<file path="src/rtl/i2s_frame_rx.sv">
// i2s_frame_rx
//   Front end of the audio path. Samples LRCK and SDATA on rising bck,
//   deserialises each LRCK slot MSB-first into DATA_W-bit words and pairs
//   them into left/right stereo samples. Produces a registered one-cycle
//   lrck_changed strobe that a downstream bck halver samples on falling bck.
//   Output stays quiet (no capture, commit or error) until the first LRCK
//   edge after reset.
//
// Parameters
//   DATA_W      captured bits per slot (1..32); later slot bits are ignored
//   I2S_DELAY   1 = I2S (MSB one bck after the LRCK edge), 0 = left-justified
//   LEFT_LEVEL  LRCK level that marks the left slot
//
// Ports
//   bck           in   bit clock, all state changes on its rising edge
//   rst_n         in   asynchronous active-low reset
//   lrck          in   frame sync
//   sdata         in   serial data
//   lrck_changed  out  one-cycle strobe after a detected LRCK transition
//   left_data     out  last committed left word, held
//   right_data    out  last committed right word, held
//   sample_valid  out  one-cycle strobe: a new left+right pair is on the outputs
//   short_err     out  one-cycle strobe: a slot ended before DATA_W bits arrived
//   locked        out  high once the first LRCK edge after reset has been seen
module i2s_frame_rx #(
  parameter int DATA_W     = 16,
  parameter int I2S_DELAY  = 1,
  parameter int LEFT_LEVEL = 0
) (
  input  logic              bck,
  input  logic              rst_n,
  input  logic              lrck,
  input  logic              sdata,
  output logic              lrck_changed,
  output logic [DATA_W-1:0] left_data,
  output logic [DATA_W-1:0] right_data,
  output logic              sample_valid,
  output logic              short_err,
  output logic              locked
);

  localparam logic [5:0] FIRST_IDX = 6'(I2S_DELAY);
  localparam logic [5:0] LAST_IDX  = 6'(DATA_W - 1);
  localparam logic [5:0] WORD_BITS = 6'(DATA_W);
  localparam logic [5:0] FULL_CNT  = 6'(DATA_W + I2S_DELAY);
  localparam logic       LEFT_LVL  = (LEFT_LEVEL != 0);

  typedef enum logic {
    SYNC = 1'b0,
    RUN  = 1'b1
  } state_t;

  state_t state, state_nxt;

  logic              lrck_p0;
  logic              armed;
  logic [5:0]        bit_cnt;
  logic [DATA_W-1:0] shift;
  logic              left_seen;

  logic              change;
  logic              run_now;
  logic [5:0]        cnt_eff;
  logic [5:0]        slot_idx;
  logic              capture;
  logic              commit;
  logic              commit_left;
  logic              commit_right;
  logic              short_det;
  logic [DATA_W-1:0] shift_base;
  logic [DATA_W-1:0] shift_nxt;

  function automatic logic [5:0] sat_inc(input logic [5:0] v);
    return (v == 6'd63) ? v : v + 6'd1;
  endfunction

  // Stage p0 inputs: edge detect and slot bookkeeping, evaluated against the
  // registered previous LRCK sample.
  always_comb begin
    change     = armed & (lrck ^ lrck_p0);
    // The detecting posedge is count 0 of the new slot, so with no delay it
    // already carries the new slot's MSB.
    cnt_eff    = change ? 6'd0 : bit_cnt;
    // Index wraps to a large value while still inside the delay, which the
    // range check below rejects.
    slot_idx   = cnt_eff - FIRST_IDX;
    // The posedge that moves SYNC->RUN already belongs to the first real slot.
    run_now    = (state == RUN) | change;
    capture    = run_now & (slot_idx < WORD_BITS);
    commit     = capture & (slot_idx == LAST_IDX);
    // Current lrck equals the slot level on every commit posedge, including
    // the single-bit left-justified case where commit lands on the edge.
    commit_left  = commit & (lrck == LEFT_LVL);
    commit_right = commit & (lrck != LEFT_LVL);
    // bit_cnt holds the length of the slot that is ending; a slot shorter
    // than delay + DATA_W never reached its commit posedge.
    short_det  = change & (state == RUN) & (bit_cnt < FULL_CNT);
    shift_base = change ? '0 : shift;
    shift_nxt  = (shift_base << 1) | DATA_W'(sdata);
  end

  always_comb begin
    state_nxt = state;
    case (state)
      SYNC:    if (change) state_nxt = RUN;
      RUN:     state_nxt = RUN;
      default: state_nxt = SYNC;
    endcase
  end

  // Stage p0 -> outputs: every register updates on the same posedge, so all
  // strobes and data words become visible one bck after the sampling edge.
  always_ff @(posedge bck or negedge rst_n) begin
    if (!rst_n) begin
      state        <= SYNC;
      armed        <= 1'b0;
      bit_cnt      <= 6'd0;
      shift        <= '0;
      left_seen    <= 1'b0;
      lrck_changed <= 1'b0;
      left_data    <= '0;
      right_data   <= '0;
      sample_valid <= 1'b0;
      short_err    <= 1'b0;
      locked       <= 1'b0;
    end else begin
      // lrck_p0 is deliberately left out of the reset branch: it simply holds
      // during reset and armed masks its first comparison afterwards.
      lrck_p0      <= lrck;
      armed        <= 1'b1;
      state        <= state_nxt;
      locked       <= (state_nxt == RUN);
      lrck_changed <= change;
      bit_cnt      <= sat_inc(cnt_eff);
      short_err    <= short_det;
      sample_valid <= commit_right & left_seen;

      if (capture) begin
        shift <= shift_nxt;
      end else if (change) begin
        shift <= '0;
      end

      if (commit_left) begin
        left_data <= shift_nxt;
      end
      if (commit_right) begin
        right_data <= shift_nxt;
      end

      if (commit_left) begin
        left_seen <= 1'b1;
      end else if (commit_right | short_det) begin
        left_seen <= 1'b0;
      end
    end
  end

endmodule
</file>
<file path="config.mk">
export PLATFORM = asap7
export DESIGN_NAME = i2s_frame_rx
export DESIGN_NICKNAME = d
export VERILOG_FILES = /design/src/rtl/i2s_frame_rx.sv
export SDC_FILE = /design/constraint.sdc
export NUM_CORES = 1
export LEC_CHECK = 0
export ABC_CLOCK_PERIOD_IN_PS = 250
export BUFFER_PORTS_ARGS = -buffer_cell BUFx4_ASAP7_75t_R
export CORE_ASPECT_RATIO = 0.7
export CORE_MARGIN = 1
export CORE_UTILIZATION = 58
export CORNER = BC
export CTS_CLUSTER_DIAMETER = 10
export DETAILED_ROUTE_END_ITERATION = 8
export GPL_TIMING_DRIVEN = 0
export HOLD_SLACK_MARGIN = 5.0
export PLACE_DENSITY = 0.79
export SYNTH_ARGS = -nofsm -noshare
export SYNTH_HDL_FRONTEND = slang
export SYNTH_SLANG_ARGS = --single-unit
</file>
<file path="constraint.sdc">
# times in ps, capacitances in fF
create_clock -name bck -period 250 [get_ports bck]
set_input_delay 37.5 -clock bck [delete_from_list [all_inputs] [get_ports bck]]
set_output_delay 37.5 -clock bck [all_outputs]
set_load 0.5 [all_outputs]
</file>
* Word level (Yosys, flattened, before mapping) *
Index checks and enable logic that the tools add are counted.

word-level totals
  register bits = 60
  bits of input ports = 4
  output and inout port bits = 36
  word-level logic and storage cells = 40

cells by class
  add/sub/neg operators = 2
  $lt $le $gt $ge = 2
  equality and inequality tests = 2
  multiplexer cells = 8
  bitwise logic cells = 14
  reduce and logical (&&, ||, !) cells = 1

operators by type and width
  operator               count
  $mux W15               2
  $or A16 B1 Y16         1
  $lt A6 B5 Y1 const B   2
  $mux W6                2
  $and A1 B1 Y1          8
  $add A6 B1 Y6 const B  1
  $eq A6 B4 Y1 const B   1
  $eq A6 B6 Y1 const B   1
  $sub A6 B1 Y6 const B  1
  $mux W1                3
  $not A1 Y1             2
  $or A1 B1 Y1           2
  $pmux W1 S2            1
  $reduce_bool A2 Y1     1
  $xor A1 B1 Y1          1

* Logic depth before layout (Yosys ltp) *
Gate-level depths: netlist (run 1).

  depth in word-level cells = 11
  gate-level depth with buffers = 6
  gate-level depth less buffers = 5

* Least setup slack after synthesis (run 1) *
OpenSTA, ideal clock, no wires.

  path kind = register to register
  start point = reg bit_cnt[3]
  end point = reg shift[10]
  setup time = 14.8 ps
  arrival time = 183.4 ps
  data required time = 235.2 ps
  slack = 51.8 ps
  cell stages (with the launch flop) = 6
  path buffers = 1
  period minus slack after synthesis = 198.2 ps
  path through = DFFASRHQNx1 AND4x2 XNOR2x2 NAND2x1 BUFx3 OA211x2

on the way
  cells in the longest elaborated chain, start to end = 5

ends and longest elaborated chain
  what                    RTL line  text
  start, declared         57        logic [5:0] bit_cnt;
  start signal, assigned  134       bit_cnt <= sat_inc(cnt_eff);
  $mux W6                 83        cnt_eff = change ? 6'd0 : bit_cnt;
  $sub A6 B1 Y6           86        slot_idx = cnt_eff - FIRST_IDX;
  $lt A6 B5 Y1            89        capture = run_now & (slot_idx < WORD_BITS);
  $and A1 B1 Y1           89
  $mux W15                138       if (capture) begin
  end signal, assigned    139       shift <= shift_nxt;
  end, declared           58        logic [DATA_W-1:0] shift;

No other way between the ends.
A chain may end at the register's enable or synchronous reset.

* Final worst setup path (run 1) *
  start point = reg bit_cnt[3]
  end point = reg shift[6]

Same word-level chain as after synthesis.

==> results of run 1 <==
-- cell families (layout without fill, tap and decap cells) --
group / after synthesis / after routing / synth area share (%)
XOR/XNOR: 3 / 3 / 1.19
AND/OR/NAND/NOR: 55 / 55 / 13.4
buffers and inverters: 72 / 127 / 9.34
flip-flops: 60 / 60 / 56.3
AO/OA/AOI/OAI: 72 / 72 / 19.7
other: 1 / 60 / 0.109
-- report_power, final --
part | switching, uW | internal [uW] | leakage [uW]
sequential | 131 | 563 | 0.00724
clock | 131 | 134 | 0.00122
combinational | 203 | 330 | 0.0209
-- routing by layer --
| metal | share of wire, % | vias to the layer above |
|---|---|---|
| M4 | 11 | 36 |
| M1 | - | 1019 |
| M2 | 36 | 1456 |
| M5 | 4.2 | 0 |
| M7 | 0 | - |
| M6 | 0 | 0 |
| M3 | 48 | 157 |
-- layout make-up --
| class | count | area, um2 | area share (%) |
|---|---|---|---|
| clock buffers | 14 | 1.44 | 2.89 |
| repair buffers | 39 | 3.98 | 7.98 |
| well taps | 50 | 1.46 | 2.92 |
| multi-input cells | 130 | 13.8 | 27.7 |
| clock inverters | 2 | 0.175 | 0.351 |
| plain buffers | 14 | 1.21 | 2.42 |
| inverters | 58 | 2.55 | 5.11 |
| flip-flops and latches | 60 | 22.7 | 45.4 |
| tie cells | 60 | 2.62 | 5.26 |
-- synth_stat cells, drive strengths merged --
cell,number,area (um2)
DFFASRHQN,59,22.4
INV,58,2.55
AND3,35,3.06
AOI21,31,3.62
AO21,17,1.49
OA211,17,1.98
BUF,14,1.21
NAND2,7,0.729
OA21,4,0.408
OR3,3,0.262
AND2,2,0.175
AND4,2,0.219
AND5,2,0.583
NOR2,2,0.175
XOR2,2,0.321
AO221,1,0.146
AOI211,1,0.175
DFFHQN,1,0.292
OAI21,1,0.117
OR2,1,0.0875
OR4,1,0.102
TIEHI,1,0.0437
XNOR2,1,0.160
-- worst max-delay path: cells and delay by family (launching register included) --
| family | cells | cell delay, ps |
|---|---|---|
| compound gates | 1 | 22 |
| flops | 1 | 59 |
| simple gates | 2 | 61 |
| xor+xnor | 1 | 35 |
| buf+inv | 1 | 23 |
-- final timing paths --
| path | start | endpoint | slack [ps] |
|---|---|---|---|
| worst max-delay path | bit_cnt[3] | shift[6] | 33 |
| worst max register to register | bit_cnt[3] | shift[6] | 33 |
| min in group bck | sdata | right_data[0] | 11 |
| worst min-delay path | rst_n | left_data[11] | 9 |
| worst min register to register | state | state | 39 |
| max in group asynchronous | rst_n | right_data[4] | 212 |
-- state kept, by name, indices dropped and copies added, names as in the netlist --
name          count
armed             1
left_seen         1
lrck_p0           1
lrck_changed      1
shift            15
short_err         1
sample_valid      1
bit_cnt           6
left_data        16
right_data       16
state             1
-- through the flow --
stage | setup WS (ps) | cell area, um2 | util [%] | hold WS, ps | std cells
after CTS | 34.6 | 49.9 | 74.8 | 9.97 | 427
after global routing | 27.6 | 49.9 | 74.8 | 7.12 | 427
after detailed placement | 40.2 | 48.3 | 72.4 | 37.6 | 411
after floorplan | 51.8 | 42.9 | - | 20.6 | 322
after global placement | 40.9 | 48.3 | 72.4 | 37.4 | 411
final | 32.7 | 49.9 | 74.8 | 8.54 | 427
==> flow_summary.ini, run 1 <==
[synthesis]
synth.cell_area_um2 = 40.3
synth_cells = 263
yosys_warnings = 2
ys_types = 28
ys_seq_area_share_pct = 56.3
ys_ff_latch = 60
avgSynthCellArea_um2 = 0.153

[clock_tree]
clock-sinks = 60
htree_levels = 3
path_clk_slew_ps = 22
clock_latency_ps = 45
cts.path.max_buffers = 2
post_cts_resized = 0
cts_setup_buffers = 0
cts-root-buf = BUFx2
hold_buffers = 0
cts_tree = built
cts_made_buffers = 9

[power_and_ir_drop]
power_uw = 1490
vdd_ir_drop_max_v = 0.00970
leakage_uw = 0.0294
powerDensity_nw_per_um2 = 29900

[cells_and_area]
layout_common_cells = TIEHIx1, DFFASRHQNx1, INVx1
n_antenna_cell = 0
nets = 376
fillers = 381
layout-drive-gt1-share_pct = 27.1
area_growth_pct = 23.9
final_common_cell = TIEHIx1

[job]
drv_cap = 0

[global_routing]
grt_max_degree = 62
grt_pass1_wl_mm = 1.18
grt_util_all_layers_pct = 8.88
gr-usage-m2_pct = 21.1
grt_pass1_vias = 2499
overflow = 0
grt_use_m4_pct = 3.69
busiest_layer = M2
grtUsagem3_pct = 16.0

[sta]
final.setup.tns_ps = 0
hold_viol_final = 0
min_period_ps = 217
rsz0062_at_grt = no
slew_headroom_pct = 66.3
finalClockSkew_ps = 3.67
drv_slew = 0
worstMarginPinSlew_ps = 108
fin_crit_sh_pct = 86.9
fmax_mhz = 4600
finalSetupViolCount = 0

[detailed_routing]
via_per_inst = 6.25
via_count = 2668
drc = 0
wl_m3_um = 336
wl_m2_um = 253
drt_iter0_drc = 73
avgRoutedWirePerCell_um = 1.63
ant_nets = 0
detail_route.first_pass.iterations = 3
wirelength_um = 697
dr_wl_m4_um = 78

[floorplanning]
die_area_um2 = 107
num_rows = 25
die_x_um = 12.0
fp.dieH_um = 8.97
ioPinCount = 40
coreArea_um2 = 66.7
start_util_pct = 60.4

[place]
place.gp.congestion = 0.523
io_buffers = 39
place_hpwl_um = 520

[worst_setup_path]
critical_path.cell_chain = AND4x2, XNOR2x2, NAND2x1, BUFx3, OA211x2
critical_path_arrival_ps = 248
slowest_delay_ps = 59
cp_slowest_cell = DFFASRHQNx1
r2r_cells = 5
critPathLaunchType = flop
cp_max_fo = 10
critical_path_required_ps = 281
cp-end-kind = flop
crit_type = flop to flop

[status]
status = complete, no violations

[hold_path]
hold_path.class = primary input to async pin
No activity file was read; power rests on OpenSTA's default activity.
==> inputs of run 2 (changes only) <==
RECOVER_POWER = 100   (was unset)
SLEW_MARGIN = 20   (was unset)
==> run 2 against run 1 <==
First-iteration DRC count unchanged. Fmax decreased by 3.5%. Hold slack improved by 2.3 ps. Via count decreased by 0.11%. Flip-flop and latch count unchanged. Wire length decreased by 0.14%. Combinational power about the same. Cell area decreased by 0.26%. Critical path type unchanged. Highest routed layer unchanged.
==> flow_summary.ini, run 2 (synthesized netlist as in run 1, its figures left out) <==
[floorplanning]
coreArea_um2 = 66.7
num_rows = 25
ioPinCount = 40
start_util_pct = 60.4
fp.dieH_um = 8.97
die_x_um = 12.0
die_area_um2 = 107

[power_and_ir_drop]
powerDensity_nw_per_um2 = 29900
leakage_uw = 0.0292
vdd_ir_drop_max_v = 0.00969

[detailed_routing]
wl_m3_um = 335
drc = 0
wirelength_um = 696
avgRoutedWirePerCell_um = 1.63
dr_wl_m4_um = 77
detail_route.first_pass.iterations = 3
drt_iter0_drc = 73
via_per_inst = 6.24
via_count = 2665
ant_nets = 0
wl_m2_um = 253

[cells_and_area]
area_growth_pct = 23.6
final_common_cell = TIEHIx1
biggestRegsByFlops = left_data: 16 flops, right_data: 16 flops, shift: 15 flops
stdcell_area_um2 = 49.8
layout-drive-gt1-share_pct = 26.3
n_antenna_cell = 0
nets = 376
post-route-util_pct = 74.6
layout_common_cells = TIEHIx1, DFFASRHQNx1, INVx1

[worst_setup_path]
crit_cells = 5
critPathLaunch = bit_cnt[3]
critical_path_arrival_ps = 256
critical_path.cell_chain = AND4x1, XNOR2x2, NAND2x1, BUFx2, OA211x2
cp_slowest_cell = DFFASRHQNx1
cp-end-kind = flop
cp_max_fo = 10
slowest_delay_ps = 59
path_buf_inv = 1
critical_path_required_ps = 281
critPathLaunchType = flop
crit_family = simple AND/OR/NAND/NOR gates
crit_type = flop to flop
r2r_cells = 5
r2r_start = bit_cnt[3]
r2r_slack_ps = 25

[clock_tree]
cts.path.max_buffers = 2
path_clk_slew_ps = 23
cts_tree = built
cts_made_buffers = 9
cts-root-buf = BUFx2
post_cts_resized = 0
cts_setup_buffers = 0
hold_buffers = 0
htree_levels = 3
clock-sinks = 60
clock_latency_ps = 45

[global_routing]
grt_pass1_wl_mm = 1.18
grtUsagem3_pct = 16.0
gr-usage-m2_pct = 21.1
grt_use_m4_pct = 3.69
grt_util_all_layers_pct = 8.88
overflow = 0
grt_pass1_vias = 2499
busiest_layer = M2
grt_max_degree = 62

[hold_path]
hold_path.class = primary input to flop
hold_depth = 2
hold_start = sdata

[sta]
fmax_mhz = 4440
hold_viol_final = 0
rsz0062_at_grt = no
min_period_ps = 225
drv_slew = 0
finalSetupViolCount = 0
worstMarginPinSlew_ps = 191
fin_crit_sh_pct = 90.0
final.setup.tns_ps = 0
slew_headroom_pct = 40.2
finalClockSkew_ps = 3.60

[place]
io_buffers = 39
place_hpwl_um = 520
placed_area_um2 = 48.3
place.gp.congestion = 0.523

[status]
status = complete, no violations

[job]
drv_cap = 0
run 2: cell count changes in the layout (fill, tap and decap cells not counted):
cell and delta:
AND4x1 +1, AND4x2 -1, BUFx2 +2, BUFx3 -1, BUFx4 -1, INVx1 +1
INVx2 -1, NAND2x1 +1, NAND2x2 -1
run 2: per-layer routing:
layer / vias to the layer above / part of all wire [%]
M1: 1019 / -
M2: 1453 / 36
M3: 157 / 48
M4: 36 / 11
M5: 0 / 4.2
M6: 0 / 0
M7: - / 0
run 2: power by group:
group,leakage (uW),switching [uW],internal (uW)
clock,0.00122,131,134
sequential,0.00724,131,563
combinational,0.0208,202,328
total,0.0292,464,1030
run 2: worst reg2reg max path, stage delays in order (launching register included):
cell	delay [ps]
DFFASRHQNx1	59
AND4x1	43
XNOR2x2	37
NAND2x1	20
BUFx2	27
OA211x2	25
run 2: worst paths after layout:
check                                 to
hold / removal             right_data[0]
setup / recovery                shift[6]
hold reg to reg                    state
max in group asynchronous  right_data[4]
min in group asynchronous  left_data[11]
setup reg to reg                shift[6]
run 2: final cells by class:
cell class              count  area (um2)
flip-flops and latches     60        22.7
fillers                   384        16.9
multi-input cells         130        13.7
repair buffers             39        3.95
tie cells                  60        2.62
inverters                  58        2.54
well taps                  50        1.46
clock buffers              14        1.44
plain buffers              14        1.20
clock inverters             2       0.175
run 2: through the flow:
stage | power [uW] | setup WS, ps | instances | hold WS, ps
after floorplan | 1020 | 51.8 | 322 | 20.6
after global placement | 1230 | 40.9 | 411 | 37.4
after detailed placement | 1240 | 40.2 | 411 | 37.6
after CTS | 1500 | 34.6 | 427 | 9.97
after global routing | 1550 | 18.7 | 427 | 7.27
final | 1490 | 24.9 | 427 | 10.8
==> inputs of run 3 (changes only) <==
==> constraint.sdc (replaced) <==
# times in ps, capacitances in fF
create_clock -name bck -period 250 [get_ports bck]
set_input_delay 12.5 -clock bck [delete_from_list [all_inputs] [get_ports bck]]
set_output_delay 12.5 -clock bck [all_outputs]
set_load 0.5 [all_outputs]
==> run 3 against run 2 <==
Cell area up 1.1%. Hold slack got worse by 0.49 ps. Clock-buffer cell count did not move. Combinational power up 0.8%. Fmax is essentially flat. Register-to-register slack about the same.
==> flow_summary.ini, run 3 (synthesized netlist as in run 1, its figures left out) <==
[clock_tree]
clock_latency_ps = 45
cts_setup_buffers = 0
cts-root-buf = BUFx2
post_cts_resized = 0
path_clk_slew_ps = 23
clock-sinks = 60
cts_made_buffers = 9
cts_tree = built
hold_buffers = 6
cts.path.max_buffers = 2
htree_levels = 3

[cells_and_area]
n_antenna_cell = 0
layout_common_cells = TIEHIx1, DFFASRHQNx1, INVx1
biggestRegsByFlops = left_data: 16 flops, right_data: 16 flops, shift: 15 flops
stdcell_count = 434
layout-drive-gt1-share_pct = 27.6
nets = 383
area_growth_pct = 24.9
final_common_cell = TIEHIx1

[power_and_ir_drop]
powerDensity_nw_per_um2 = 29700
vdd_ir_drop_max_v = 0.00909
leakage_uw = 0.0296

[status]
status = complete, no violations

[floorplanning]
fp.dieH_um = 8.97
coreArea_um2 = 66.7
ioPinCount = 40
die_area_um2 = 107
num_rows = 25
die_x_um = 12.0
start_util_pct = 60.4

[detailed_routing]
dr_wl_m4_um = 84
drc = 0
wirelength_um = 718
drt_iter0_drc = 85
wl_m2_um = 256
ant_nets = 0
top_layer = M5
via_count = 2712
avgRoutedWirePerCell_um = 1.65
detail_route.first_pass.iterations = 3
via_per_inst = 6.25
wl_m3_um = 350

[place]
io_buffers = 39
place_hpwl_um = 520
place.gp.congestion = 0.523
dp.cells = 411

[sta]
worstMarginPinSlew_ps = 192
drv_slew = 0
slew_headroom_pct = 40.1
finalClockSkew_ps = 3.77
min_period_ps = 225
fin_crit_sh_pct = 90.1
rsz0062_at_grt = no
fmax_mhz = 4440
final.setup.tns_ps = 0
hold_viol_final = 0
finalSetupViolCount = 0

[worst_setup_path]
cp-end-kind = flop
cp_slowest_cell = DFFASRHQNx1
path_buf_inv = 1
critical_path_arrival_ps = 256
slowest_delay_ps = 59
critPathLaunchType = flop
critical_path.cell_chain = AND4x1, XNOR2x2, NAND2x1, BUFx2, OA211x2
crit_family = simple AND/OR/NAND/NOR gates
critical_path_required_ps = 281
crit_type = flop to flop
cp_max_fo = 10

[global_routing]
overflow = 0
grt_pass1_wl_mm = 1.20
grt_max_degree = 60
grt_pass1_vias = 2525
grt_util_all_layers_pct = 9.10

[job]
drv_cap = 0

[hold_path]
hold_path.class = primary input to flop
-- run 3: metal layers --
metal  track usage [%]  vias to the layer above
M1                   -                     1033
M2                21.4                     1481
M3                16.7                      166
M4                3.61                       32
M5                3.43                        0
M6                   0                        0
M7                   0                        -
-- run 3: worst register-to-register path, stage delays in order (launching register included) --
cell         delay (ps)
DFFASRHQNx1          59
AND4x1               43
XNOR2x2              38
NAND2x1              20
BUFx2                27
OA211x2              25
-- run 3: power by group --
| part | leakage [uW] | internal, uW | switching, uW |
|---|---|---|---|
| sequential | 0.00724 | 563 | 131 |
| combinational | 0.0211 | 330 | 204 |
| clock | 0.00122 | 134 | 131 |
-- run 3: metrics by stage --
stage / utilization [%] / hold WS [ps] / total power (uW) / cell area (um2) / worst slack (ps)
3_3_place_gp: 72.4 / 35.9 / 1230 / 48.3 / 40.9
3_5_place_dp: 72.4 / 36.0 / 1240 / 48.3 / 40.2
6_report: 75.4 / 10.3 / 1490 / 50.3 / 24.7
4_1_cts: 75.5 / 5.54 / 1500 / 50.3 / 34.6
2_1_floorplan: - / -4.40 / 1020 / 42.9 / 51.8
5_1_grt: 75.4 / 7.83 / 1550 / 50.3 / 18.7
-- run 3: final timing paths --
| kind | start | to | slack (ps) | depth (start not counted) |
|---|---|---|---|---|
| worst max-delay path | bit_cnt[3] | shift[6] | 25 | 5 |
| worst min-delay path | rst_n | lrck_p0 | 10 | 5 |
| worst max register to register | bit_cnt[3] | shift[6] | 25 | 5 |
| worst min register to register | state | state | 39 | 1 |
| max in group asynchronous | rst_n | right_data[4] | 165 | 4 |
| min in group asynchronous | rst_n | left_data[12] | 45 | 4 |
-- run 3: area by class of cell --
class	count	area, um2
sequential	60	22.7
buffer	14	1.20
timing repair buffer	46	4.49
clock buffer	14	1.44
multi-input combinational	130	13.7
clock inverter	2	0.175
tie	60	2.62
fill	382	16.4
tap	50	1.46
inverter	58	2.54
